===== src/rtl/multicycle_controller_pkg.sv =====
// Shared definitions for the multicycle MIPS controller: opcodes, datapath
// select encodings and the FSM state type.
// Imported by multicycle_controller and mc_wait_timer.
package multicycle_controller_pkg;

   // Opcode field values (Instruction[31:26])
   localparam logic [5:0] OP_RTYPE = 6'b000000;
   localparam logic [5:0] OP_LW    = 6'b100011;
   localparam logic [5:0] OP_SW    = 6'b101011;
   localparam logic [5:0] OP_BEQ   = 6'b000100;
   localparam logic [5:0] OP_J     = 6'b000010;
   localparam logic [5:0] OP_ADDI  = 6'b001000;

   // ALUOp encodings
   localparam logic [1:0] ALUOP_ADD   = 2'b00;
   localparam logic [1:0] ALUOP_SUB   = 2'b01;
   localparam logic [1:0] ALUOP_FUNCT = 2'b10;

   // ALUSrcB encodings
   localparam logic [1:0] SRCB_REGB    = 2'b00;
   localparam logic [1:0] SRCB_FOUR    = 2'b01;
   localparam logic [1:0] SRCB_IMM     = 2'b10;
   localparam logic [1:0] SRCB_IMM_SH2 = 2'b11;

   // PCSource encodings
   localparam logic [1:0] PCSRC_ALU    = 2'b00;
   localparam logic [1:0] PCSRC_ALUOUT = 2'b01;
   localparam logic [1:0] PCSRC_JUMP   = 2'b10;

   typedef enum logic [3:0] {
      S_FETCH     = 4'd0,
      S_DECODE    = 4'd1,
      S_MEM_ADDR  = 4'd2,
      S_MEM_READ  = 4'd3,
      S_MEM_WB    = 4'd4,
      S_MEM_WRITE = 4'd5,
      S_R_EXEC    = 4'd6,
      S_R_WB      = 4'd7,
      S_ADDI_EXEC = 4'd8,
      S_ADDI_WB   = 4'd9,
      S_BRANCH    = 4'd10,
      S_JUMP      = 4'd11
   } state_t;

   // States that issue a memory access and may wait on MemReady
   function automatic logic is_mem_state(input state_t s);
      return (s == S_FETCH) || (s == S_MEM_READ) || (s == S_MEM_WRITE);
   endfunction

   function automatic logic is_legal_op(input logic [5:0] op);
      return (op == OP_RTYPE) || (op == OP_LW) || (op == OP_SW) ||
             (op == OP_BEQ) || (op == OP_J) || (op == OP_ADDI);
   endfunction

endpackage


===== src/rtl/multicycle_controller_wait_timer.sv =====
// mc_wait_timer: counts consecutive not-ready cycles in a memory state and
// flags a timeout once WAIT_LIMIT wait cycles have elapsed (0 = never).
// Ports: Clk, Rst (sync, active-high), active (in memory state), ready
// (MemReady), timeout (combinational, only while active and not ready).
import multicycle_controller_pkg::*;

module mc_wait_timer #(
   parameter int WAIT_LIMIT = 15
) (
   input  logic Clk,
   input  logic Rst,
   input  logic active,
   input  logic ready,
   output logic timeout
);

   localparam int CW = (WAIT_LIMIT > 0) ? $clog2(WAIT_LIMIT + 1) : 1;
   localparam logic [CW-1:0] LIMIT_C = CW'(WAIT_LIMIT);

   logic [CW-1:0] count;

   // Ready on the limit cycle wins: timeout requires ready low.
   always_comb begin
      timeout = (WAIT_LIMIT != 0) && active && !ready && (count == LIMIT_C);
   end

   // Every way out of a memory state (ready, timeout, or not being in one)
   // clears the count; a timeout in FETCH stays in FETCH, so it clears too.
   always_ff @(posedge Clk) begin
      if (Rst || !active || ready || timeout || (WAIT_LIMIT == 0))
         count <= '0;
      else
         count <= count + CW'(1);
   end

endmodule


===== src/rtl/multicycle_controller.sv =====
// multicycle_controller: FSM sequencing the multicycle MIPS datapath
// (fetch/decode/execute/memory/writeback), with memory-wait timeout.
// Ports: Clk, Rst (sync active-high), Instruction, MemReady, Zero in;
// all datapath selects/enables plus InstrDone, IllegalOp, MemFault out.
// Optional MC_PERF_CNT_EN adds CycleCount and InstrCount outputs.
import multicycle_controller_pkg::*;

module multicycle_controller #(
   parameter int WAIT_LIMIT = 15,
   parameter int CNT_W      = 32
) (
   input  logic        Clk,
   input  logic        Rst,
   input  logic [31:0] Instruction,
   input  logic        MemReady,
   input  logic        Zero,
   output logic        PCWrite,
   output logic        PCWriteCond,
   output logic        IorD,
   output logic        MemRead,
   output logic        MemWrite,
   output logic        IRWrite,
   output logic        MemtoReg,
   output logic        RegDst,
   output logic        RegWrite,
   output logic        ALUSrcA,
   output logic [1:0]  ALUSrcB,
   output logic [1:0]  ALUOp,
   output logic [1:0]  PCSource,
   output logic        InstrDone,
   output logic        IllegalOp,
   output logic        MemFault
`ifdef MC_PERF_CNT_EN
   ,
   output logic [CNT_W-1:0] CycleCount,
   output logic [CNT_W-1:0] InstrCount
`endif
);

   state_t     state;
   logic       is_sw;     // lw/sw choice captured in DECODE
   logic       timeout;
   logic [5:0] opcode;

   assign opcode = Instruction[31:26];

   // Branch outcome is resolved by the datapath (PCWriteCond & Zero), and
   // only the opcode field matters here.
   logic unused_inputs;
   assign unused_inputs = ^{Zero, Instruction[25:0]};

   mc_wait_timer #(.WAIT_LIMIT(WAIT_LIMIT)) u_wait_timer (
      .Clk     (Clk),
      .Rst     (Rst),
      .active  (is_mem_state(state)),
      .ready   (MemReady),
      .timeout (timeout)
   );

   always_ff @(posedge Clk) begin
      if (Rst) begin
         state <= S_FETCH;
         is_sw <= 1'b0;
      end else begin
         case (state)
            S_FETCH: begin
               if (MemReady) state <= S_DECODE;
               else          state <= S_FETCH;   // wait, or retry after timeout
            end
            S_DECODE: begin
               is_sw <= (opcode == OP_SW);
               case (opcode)
                  OP_RTYPE:     state <= S_R_EXEC;
                  OP_LW, OP_SW: state <= S_MEM_ADDR;
                  OP_BEQ:       state <= S_BRANCH;
                  OP_J:         state <= S_JUMP;
                  OP_ADDI:      state <= S_ADDI_EXEC;
                  default:      state <= S_FETCH;
               endcase
            end
            S_MEM_ADDR:  state <= is_sw ? S_MEM_WRITE : S_MEM_READ;
            S_MEM_READ: begin
               if (MemReady)     state <= S_MEM_WB;
               else if (timeout) state <= S_FETCH;
            end
            S_MEM_WRITE: begin
               if (MemReady || timeout) state <= S_FETCH;
            end
            S_R_EXEC:    state <= S_R_WB;
            S_ADDI_EXEC: state <= S_ADDI_WB;
            default:     state <= S_FETCH;   // all writeback/branch/jump states
         endcase
      end
   end

   always_comb begin
      PCWrite     = 1'b0;
      PCWriteCond = 1'b0;
      IorD        = 1'b0;
      MemRead     = 1'b0;
      MemWrite    = 1'b0;
      IRWrite     = 1'b0;
      MemtoReg    = 1'b0;
      RegDst      = 1'b0;
      RegWrite    = 1'b0;
      ALUSrcA     = 1'b0;
      ALUSrcB     = SRCB_REGB;
      ALUOp       = ALUOP_ADD;
      PCSource    = PCSRC_ALU;
      InstrDone   = 1'b0;
      IllegalOp   = 1'b0;
      MemFault    = 1'b0;
      if (!Rst) begin
         MemFault = timeout;
         case (state)
            S_FETCH: begin
               MemRead = 1'b1;
               ALUSrcB = SRCB_FOUR;
               IRWrite = MemReady;
               PCWrite = MemReady;
            end
            S_DECODE: begin
               ALUSrcB   = SRCB_IMM_SH2;
               IllegalOp = !is_legal_op(opcode);
               InstrDone = !is_legal_op(opcode);
            end
            S_MEM_ADDR, S_ADDI_EXEC: begin
               ALUSrcA = 1'b1;
               ALUSrcB = SRCB_IMM;
            end
            S_MEM_READ: begin
               MemRead = 1'b1;
               IorD    = 1'b1;
            end
            S_MEM_WB: begin
               RegWrite  = 1'b1;
               MemtoReg  = 1'b1;
               InstrDone = 1'b1;
            end
            S_MEM_WRITE: begin
               // Write strobe is withdrawn on the timeout cycle.
               MemWrite  = !timeout;
               IorD      = 1'b1;
               InstrDone = MemReady;
            end
            S_R_EXEC: begin
               ALUSrcA = 1'b1;
               ALUOp   = ALUOP_FUNCT;
            end
            S_R_WB: begin
               RegWrite  = 1'b1;
               RegDst    = 1'b1;
               InstrDone = 1'b1;
            end
            S_ADDI_WB: begin
               RegWrite  = 1'b1;
               InstrDone = 1'b1;
            end
            S_BRANCH: begin
               ALUSrcA     = 1'b1;
               ALUOp       = ALUOP_SUB;
               PCWriteCond = 1'b1;
               PCSource    = PCSRC_ALUOUT;
               InstrDone   = 1'b1;
            end
            S_JUMP: begin
               PCWrite   = 1'b1;
               PCSource  = PCSRC_JUMP;
               InstrDone = 1'b1;
            end
            default: ;
         endcase
      end
   end

`ifdef MC_PERF_CNT_EN
   always_ff @(posedge Clk) begin
      if (Rst) begin
         CycleCount <= '0;
         InstrCount <= '0;
      end else begin
         CycleCount <= CycleCount + CNT_W'(1);
         if (InstrDone) InstrCount <= InstrCount + CNT_W'(1);
      end
   end
`else
   localparam int unused_cnt_w = CNT_W;
`endif

endmodule

===== config.mk =====
export PLATFORM = asap7
export DESIGN_NAME = multicycle_controller
export DESIGN_NICKNAME = d
export VERILOG_FILES = /design/src/rtl/multicycle_controller_pkg.sv /design/src/rtl/multicycle_controller_wait_timer.sv /design/src/rtl/multicycle_controller.sv
export SDC_FILE = /design/constraint.sdc
export NUM_CORES = 1
export LEC_CHECK = 0
export BUFFER_PORTS_ARGS = -buffer_cell BUFx2_ASAP7_75t_R
export CORE_MARGIN = 1
export CORE_UTILIZATION = 45
export CORNER = BC
export CTS_BUF_LIST = BUFx16f_ASAP7_75t_R
export CTS_CLUSTER_SIZE = 28
export DETAILED_ROUTE_END_ITERATION = 8
export PLACE_DENSITY = 0.84
export REMOVE_ABC_BUFFERS = 1
export SYNTH_ARGS = -nofsm -noshare
export SYNTH_HDL_FRONTEND = slang
export SYNTH_SLANG_ARGS = --single-unit

===== constraint.sdc =====
# times in ps, capacitances in fF
create_clock -name Clk -period 400 [get_ports Clk]
set_clock_uncertainty 10 [all_clocks]
set_input_delay 80 -clock Clk [delete_from_list [all_inputs] [get_ports Clk]]
set_output_delay 80 -clock Clk [all_outputs]
set_load 2 [all_outputs]

==> results of run 1 <==
==> registers in the layout, indices dropped and copies added, names as in the netlist <==
register and flops:
is_sw 1, state 4, u_wait_timer.count 4
==> worst register-to-register path: cells and delay by family (launching register included) <==
| family | cells | stage delay, ps |
|---|---|---|
| DFF | 1 | 69 |
| AOI/OAI and AO/OA | 1 | 9 |
| and+or+nand+nor | 2 | 75 |
| buffers and inverters | 1 | 32 |
==> path summary, 6_finish.rpt <==
path                                             from                     to  slack [ps]  depth (start not counted)
worst min-delay path            u_wait_timer.count[2]  u_wait_timer.count[2]          39                          2
worst max-delay path                         state[0]              InstrDone          91                          5
worst max register to register               state[3]                  is_sw         193                          4
worst min register to register  u_wait_timer.count[2]  u_wait_timer.count[2]          39                          2
==> power groups by stage <==
stage / sequential (W) / combinational, W / clock, W
floorplan: 0.0000385 / 0.0000144 / 0
CTS: 0.0000383 / 0.0000211 / 0.0000873
global route: 0.0000384 / 0.0000219 / 0.0000886
global placement: 0.0000388 / 0.0000208 / 0
finish: 0.0000383 / 0.0000211 / 0.0000867
detailed placement: 0.0000388 / 0.0000210 / 0
==> metal layers <==
metal,up-vias,global-route usage (%)
M7,-,0
M4,17,2.39
M2,615,11.7
M1,462,-
M5,0,2.96
M6,0,0
M3,70,12.2
==> cell families (layout without fill, tap and decap cells) <==
logic type,after synthesis,after routing,synth area share (%)
compound gates,25,25,22.9
xor+xnor,5,5,6.15
buf+inv,22,44,10.5
flops,9,9,19.8
simple gates,56,56,40.6
==> stage by stage <==
step	util, %	worst slack, ps	instances
floorplan	-	139	108
global placement	56.3	97.5	173
detailed placement	56.3	96.9	173
CTS	59.9	92.1	177
global route	59.9	84.5	177
finish	59.9	91.5	177
==> cell type report <==
type | instances | area, um^2 | share of cell area, %
multi-input combinational | 86 | 9.26 | 55.8
inverter | 13 | 0.627 | 3.78
tap | 38 | 1.11 | 6.68
clock buffer | 3 | 0.962 | 5.80
sequential | 9 | 2.62 | 15.8
timing repair buffer | 27 | 1.97 | 11.9
clock inverter | 1 | 0.0437 | 0.264
==> placed cells by master, fill, tap and decap left out, types with 4 or more instances in the layout <==
| master | n |
|---|---|
| AND2x2 | 10 |
| DFFHQNx1 | 9 |
| AND4x1 | 8 |
| NAND2x1 | 4 |
| OA21x2 | 6 |
| INVx1 | 11 |
| AND3x1 | 13 |
| OR4x1 | 6 |
| AO21x1 | 5 |
| AOI21x1 | 4 |
| BUFx2 | 27 |
==> cell usage after synthesis, types with 2 or more instances <==
cell type / number / area [um^2]
OA31x2: 3 / 0.656
XNOR2x2: 2 / 0.321
AND3x1: 13 / 1.14
OR4x1: 6 / 0.612
AND4x2: 3 / 0.350
OR3x1: 3 / 0.262
OA21x2: 6 / 0.612
AND2x2: 10 / 0.875
DFFHQNx1: 9 / 2.62
AOI21x1: 4 / 0.467
NOR2x1: 3 / 0.262
XOR2x2: 2 / 0.321
INVx1: 10 / 0.437
BUFx3: 3 / 0.262
AND4x1: 8 / 0.816
BUFx2: 5 / 0.365
OAI21x1: 2 / 0.233
OR2x2: 2 / 0.175
INVx2: 2 / 0.117
AO21x1: 5 / 0.437
AND5x1: 2 / 0.233
OA211x2: 3 / 0.350
NAND2x1: 4 / 0.350
==> impl_results.md, run 1 <==
* Critical path cell sequence: INVx3 -> AND4x1 -> AND3x1 -> AO32x1 -> BUFx2
* H-Tree Depth at 1
* Top_reg_cell synth: DFFHQNx1
* FMAX at 3240 MHz
* Ant diodes at 0
* Post-synthesis sequential area ratio at 19.8%
* Critical-path top delay cell: DFFHQNx1
* GRT Util Overall at 6.00%
* Int Pwr at 0.000115 W
* Top delay family on crit path: flip-flops
* Clk network pwr share at 59.3%
* Max-cap violations at 0
* CTS clk-pin slew, worst paths at 6 ps
* Async S/R FF share, synth at 0%
* Synth warn at 1
* Worst slew margin at 63.7%
* RSZ-0062 raised after global routing: no
* Post-CTS Setup Bufs at 0
* Mapped cell area at 13.3 um^2
* Fraction of layout cells with a size suffix above 1 at 47.5%
* Setup violators final at 0
* Ratio of final minimum period to clock period at 77.1%
* Die width at 7.43 um
* CP Launch Type: flop
* Resized cells post-CTS at 0
* M2 wire length at 98 um
* Routed WL per cell at 1.51 um
* Least-Margin Pin Slew at 116 ps
* Crit path kind: flop to output pin
* Total power after layout at 0.000146 W
* Hold Fails Final Rpt at 0
* HP Class: flop to flop
* Vias at 1,164
* CTS tree: built
* Nets@finish at 176
* Lkg Pwr at 11.0 nW
* DRC Markers at 0
* DR pass1 iterations at 2
* Fin. max-slew vios at 0
* Outcome: finished clean
* Yosys cell types at 30
* Final min period at 309 ps
* Largest net degree at the start of global routing at 20
* Crit path buf inv count at 2
* Sequential Power Share at 26.2%
* First-pass GRT wire length at 455 um
* Crit path DAT at 219 ps
* Power density cells at 8800 mW/mm^2
* Port Buffer Count at 27
* M3 WL at 125 um
* Syn avg cell area at 0.114 um^2
* Final wirelength at 268 um
* Ports at 55
* Number of global-route vias before repair at 1,095
* Area Overhead vs Synth at 24.9%
* Die height at 7.43 um
* GPL Wtd Cong at 0.535
* Critical Path End Type: output pin
* Final cell area excluding filler cells at 16.6 um^2
* Hold_ws at 39.3 ps
* Largest fanout on the critical path at 19
* Worst-Skew Late Latency at 27 ps
* Gate power share at 14.5%
* Slowest stage delay, CP at 79 ps
* Gate count of the mapped netlist at 117
* Sw power at 0.0000309 W
* GRT overflow at 0
* Sw Ratio at 21.1%
* Bufs on Longest Clock Path at 2
* Root Driver: BUFx16f
* Initial Utilization at 47.9%
* Flops & latches, synth at 9
* DR WL M4 at 27 um
* CTS Buf Count at 3
* Core area at 27.7 um^2
* Row count at 19
* DRT iter0 DRCs at 8
* Cts hold-fix bufs at 0
* Sink Count at 9
* Die area at 55.2 um^2
* DP HPWL at 209 um
* Area after DPL at 15.6 um^2
* Peak VDD IR at 0.00638 V
* Filler Cell Count at 163
* Critical Path RT at 310 ps
* Top Layer Used: M5
* Vias/cell at 6.58
* Setup TNS at 0 ps
* Antenna Violating Nets Remaining at 0
Power figures use the tool's default switching activity.
==> run 2, diff against run 1 <==
- clock period: 400 -> 290 ps (I/O delays scaled with it)
==> impl_results.md, run 2 (synthesized netlist as in run 1, its figures left out) <==
* Die width at 7.43 um (unchanged)
* Die area at 55.2 um^2 (unchanged)
* Filler Cell Count at 169 (+3.7%)
* Peak VDD IR at 0.00947 V (+48%)
* Vias at 1,161 (-0.26%)
* Outcome: finished clean
* CTS tree: built
* DR WL M4 at 29 um (+7.4%)
* Worst setup margin at 23.0 ps (-68.5 ps)
* Final Non-Filler Cells at 182 (+2.8%)
* Root Driver: BUFx16f
* Least-Margin Pin Slew at 76.1 ps (-39.9 ps)
* H-Tree Depth at 1 (unchanged)
* First-pass GRT wire length at 463 um (+1.8%)
* Post-CTS Setup Bufs at 0 (unchanged)
* DP HPWL at 213 um (+2.2%)
* Worst slew margin at 76.2% (+12 points)
* Hold Fails Final Rpt at 0 (unchanged)
* DR pass1 iterations at 2 (unchanged)
* Die height at 7.43 um (unchanged)
* GPL Wtd Cong at 0.535 (about the same)
* Cts hold-fix bufs at 0 (unchanged)
* Ratio of final minimum period to clock period at 92.1%
* CTS clk-pin slew, worst paths at 6 ps (about the same)
* FMAX at 3750 MHz
* Vias/cell at 6.38 (-3.0%)
* Crit path buf inv count at 2 (unchanged)
* DP Cell Count at 178 (+2.9%)
* Top flop regs: state x4, u_wait_timer.count x4, is_sw x1
* Initial Utilization at 47.9% (unchanged)
* Antenna Violating Nets Remaining at 0 (unchanged)
* RSZ-0062 raised after global routing: no
* GRT Util Overall at 6.34% (+0.34 points)
* Pre-CTS setup slack at 43.1 ps (-53.9 ps)
* HP Class: primary input to flop
* Bufs on Longest Clock Path at 2 (unchanged)
* Slowest stage delay, CP at 63 ps (-16 ps)
* Most frequent cells in the layout: 27 x BUFx2, 13 x AND3x1, 11 x INVx1
* Power density cells at 11,900 mW/mm^2 (+35%)
* Critical Path RT at 222 ps (-88 ps)
* Commonest non-fill, non-tap cell in the layout: BUFx2
* Nets@finish at 181 (+2.8%)
* Resized cells post-CTS at 0 (unchanged)
* Setup TNS at 0 ps (unchanged)
* M2 wire length at 103 um (+5.1%)
* Final min period at 267 ps
* DRC Markers at 0 (unchanged)
* Setup violators final at 0 (unchanged)
* Crit path DAT at 199 ps (-20 ps)
* Port Buffer Count at 27 (unchanged)
* Crit path kind: flop to output pin
* Max-cap violations at 0 (unchanged)
* Ant diodes at 0 (unchanged)
* Largest net degree at the start of global routing at 11 (-45%)
* Area Overhead vs Synth at 28.2%
* CTS Buf Count at 3 (unchanged)
* Number of global-route vias before repair at 1,086 (-0.82%)
* Core area at 27.7 um^2 (unchanged)
* Lkg Pwr at 11.7 nW (+5.7%)
* Critical path cell sequence: INVx3 -> AND4x1 -> AND3x1 -> AO32x1 -> BUFx2
* Routed WL per cell at 1.53 um (+0.88%)
* Fin. max-slew vios at 0 (unchanged)
* Critical-path top delay cell: DFFHQNx1
* Ports at 55 (unchanged)
* Fraction of layout cells with a size suffix above 1 at 49.3% (+1.8 points)
* Sink Count at 9 (unchanged)
* Largest fanout on the critical path at 10 (-9)
* DRT iter0 DRCs at 16 (+8)
* Row count at 19 (unchanged)
* Fin util at 61.5% (+1.6 points)
* Worst-Skew Late Latency at 27 ps (about the same)
* M3 WL at 129 um (+3.2%)
* Top delay family on crit path: flip-flops
* Final wirelength at 278 um (+3.7%)
* CP Launch Type: flop
* Critical Path End Type: output pin
* GRT overflow at 0 (unchanged)
## run 2: cell count changes in the layout (fill, tap and decap cells not counted), sizes merged
cell,delta
BUF,+5
## run 2: per-stage QoR
stage / total power, W / area (um^2) / hold WS, ps
2_1_floorplan: 0.0000729 / 12.5 / 36.8
3_3_place_gp: 0.0000832 / 16.0 / 38.0
3_5_place_dp: 0.0000836 / 16.0 / 39.1
4_1_cts: 0.000203 / 17.0 / 35.6
5_1_grt: 0.000208 / 17.0 / 36.5
6_report: 0.000202 / 17.0 / 35.7
## run 2: worst register-to-register path, delay by kind of cell (launching register included)
family | cells | stage delay (ps)
buffers and inverters | 1 | 33
DFF | 1 | 63
AOI/OAI and AO/OA | 1 | 9
and+or+nand+nor | 2 | 72
## run 2: worst paths after layout
kind	end	slack [ps]	depth (start not counted)	startpoint
worst max-delay path	InstrDone	23	5	state[0]
worst min-delay path	is_sw	36	2	Rst
worst max register to register	is_sw	91	4	state[0]
worst min register to register	u_wait_timer.count[2]	39	2	u_wait_timer.count[2]
## run 2: layout make-up
| cell class | instances | area [um^2] | share of cell area, % |
|---|---|---|---|
| multi-input combinational | 86 | 9.26 | 54.4 |
| sequential | 9 | 2.62 | 15.4 |
| timing repair buffer | 32 | 2.41 | 14.1 |
| tap | 38 | 1.11 | 6.51 |
| clock buffer | 3 | 0.962 | 5.65 |
| inverter | 13 | 0.627 | 3.68 |
| clock inverter | 1 | 0.0437 | 0.257 |
## run 2: routing by layer
metal | track usage [%] | up-vias | part of all wire (%)
M3 | 11.4 | 78 | 46
M1 | - | 472 | -
M4 | 2.75 | 19 | 10
M5 | 3.47 | 0 | 5.8
M7 | 0 | - | 0
M2 | 13.6 | 592 | 37
M6 | 0 | 0 | 0
## run 2: where the power goes
part / total, W / switching, W / internal, W
sequential: 0.0000517 / 0.00000277 / 0.0000489
clock: 0.000119 / 0.0000247 / 0.0000947
combinational: 0.0000312 / 0.0000152 / 0.0000160
total: 0.000202 / 0.0000427 / 0.000160
==> run 3, diff against run 2 <==
- PLACE_DENSITY: 0.84 -> 0.79
==> impl_results.md, run 3 (synthesized netlist as in run 1, its figures left out) <==
* Worst slew margin at 73.2% (-3.0 points)
* DR pass1 iterations at 2 (unchanged)
* Ratio of final minimum period to clock period at 94.5% (+2.4 points)
* Fraction of layout cells with a size suffix above 1 at 49.0% (-0.35 points)
* CTS Buf Count at 3 (unchanged)
* Vias/cell at 6.49 (+1.7%)
* Commonest non-fill, non-tap cell in the layout: BUFx2
* Core area at 27.7 um^2 (unchanged)
* Lkg Pwr at 11.5 nW (-1.3%)
* Ant diodes at 0 (unchanged)
* Crit path kind: flop to output pin
* DRC Markers at 0 (unchanged)
* Post-CTS Setup Bufs at 0 (unchanged)
* Resized cells post-CTS at 0 (unchanged)
* Cts hold-fix bufs at 0 (unchanged)
* Die height at 7.43 um (unchanged)
* GRT Util Overall at 6.32% (-0.013 points)
* Number of global-route vias before repair at 1,140 (+5.0%)
* Port Buffer Count at 27 (unchanged)
* CP Launch Type: flop
* Critical Path RT at 222 ps (about the same)
* Most frequent cells in the layout: 27 x BUFx2, 13 x AND3x1, 11 x INVx1
* Setup violators final at 0 (unchanged)
* Root Driver: BUFx16f
* H-Tree Depth at 1 (unchanged)
* Area Overhead vs Synth at 27.6%
* First-pass GRT wire length at 477 um (+3.0%)
* Hold_ws at 36.3 ps (+0.564 ps)
* CTS tree: built
* Final wirelength at 276 um (-0.72%)
* Crit path DAT at 206 ps (+7 ps)
* Hold Fails Final Rpt at 0 (unchanged)
* Fin. max-slew vios at 0 (unchanged)
* Least-Margin Pin Slew at 85.8 ps (+9.62 ps)
* Top flop regs: state x4, u_wait_timer.count x4, is_sw x1
* Power density cells at 12,000 mW/mm^2 (+0.67%)
* Peak VDD IR at 0.00781 V (-18%)
* Routed WL per cell at 1.52 um (-0.17%)
* Worst-Skew Late Latency at 27 ps (about the same)
* HP Class: primary input to flop
* DP HPWL at 217 um (+1.7%)
* Sink Count at 9 (unchanged)
* Die width at 7.43 um (unchanged)
* Outcome: finished clean
* CTS clk-pin slew, worst paths at 6 ps (about the same)
* RSZ-0062 raised after global routing: no
* Vias at 1,174 (+1.1%)
* FMAX at 3650 MHz (-2.5%)
* Ports at 55 (unchanged)
* Bufs on Longest Clock Path at 2 (unchanged)
* Max-cap violations at 0 (unchanged)
* Setup TNS at 0 ps (unchanged)
* GPL Wtd Cong at 0.514 (-4.0%)
* Nets@finish at 180 (-0.55%)
* Worst setup margin at 16.0 ps (-6.98 ps)
* DRT iter0 DRCs at 20 (+4)
* Antenna Violating Nets Remaining at 0 (unchanged)
* Initial Utilization at 47.9% (unchanged)
* Die area at 55.2 um^2 (unchanged)
* Largest net degree at the start of global routing at 15 (+4)
* Largest fanout on the critical path at 13 (+3)
* Final min period at 274 ps (+6.98 ps)
* GRT overflow at 0 (unchanged)
* Row count at 19 (unchanged)
* Pre-CTS setup slack at 43.0 ps (-0.0592 ps)
* Critical Path End Type: output pin
* Filler Cell Count at 166 (-1.8%)
[run 3: cell count changes in the layout (fill, tap and decap cells not counted)]
cell   delta
BUFx3     -1
[run 3: path summary, 6_finish.rpt]
kind	startpoint	to	slack [ps]	cells past startpoint
setup / recovery	state[2]	MemWrite	16	5
hold / removal	Rst	is_sw	36	2
setup reg to reg	state[2]	state[1]	92	4
hold reg to reg	u_wait_timer.count[3]	u_wait_timer.count[3]	40	2
[run 3: metrics by stage]
stage               std cells  utilization (%)  total power (W)  cell area (um^2)
detailed placement        177             57.5        0.0000835              15.9
global placement          177             57.5        0.0000832              15.9
finish                    181             61.2         0.000203              16.9
global route              181             61.2         0.000207              16.9
floorplan                 108                -        0.0000729              12.5
CTS                       181             61.2         0.000204              16.9
[run 3: report_power, final]
part / switching (W) / internal, W / total, W
combinational: 0.0000157 / 0.0000159 / 0.0000316
clock: 0.0000251 / 0.0000948 / 0.000120
sequential: 0.00000227 / 0.0000489 / 0.0000512
[run 3: area by class of cell]
type / instances / area (um^2) / area share [%]
multi-input combinational: 86 / 9.26 / 54.6
sequential: 9 / 2.62 / 15.5
timing repair buffer: 31 / 2.32 / 13.7
tap: 38 / 1.11 / 6.54
clock buffer: 3 / 0.962 / 5.68
inverter: 13 / 0.627 / 3.70
clock inverter: 1 / 0.0437 / 0.258
[run 3: metal layers]
metal / track usage, % / wire length, um / vias up
M6: 0 / 0 / 0
M5: 2.96 / 13 / 0
M3: 12.7 / 133 / 70
M7: 0 / 0 / -
M2: 13.2 / 107 / 620
M4: 2.03 / 21 / 16
M1: - / - / 468
[run 3: worst max-delay path: stages (launching register included)]
cell and delay (ps):
DFFHQNx1 66, XOR2x1 34, AND3x1 20, OAI21x1 10
AND5x1 30, BUFx2 16
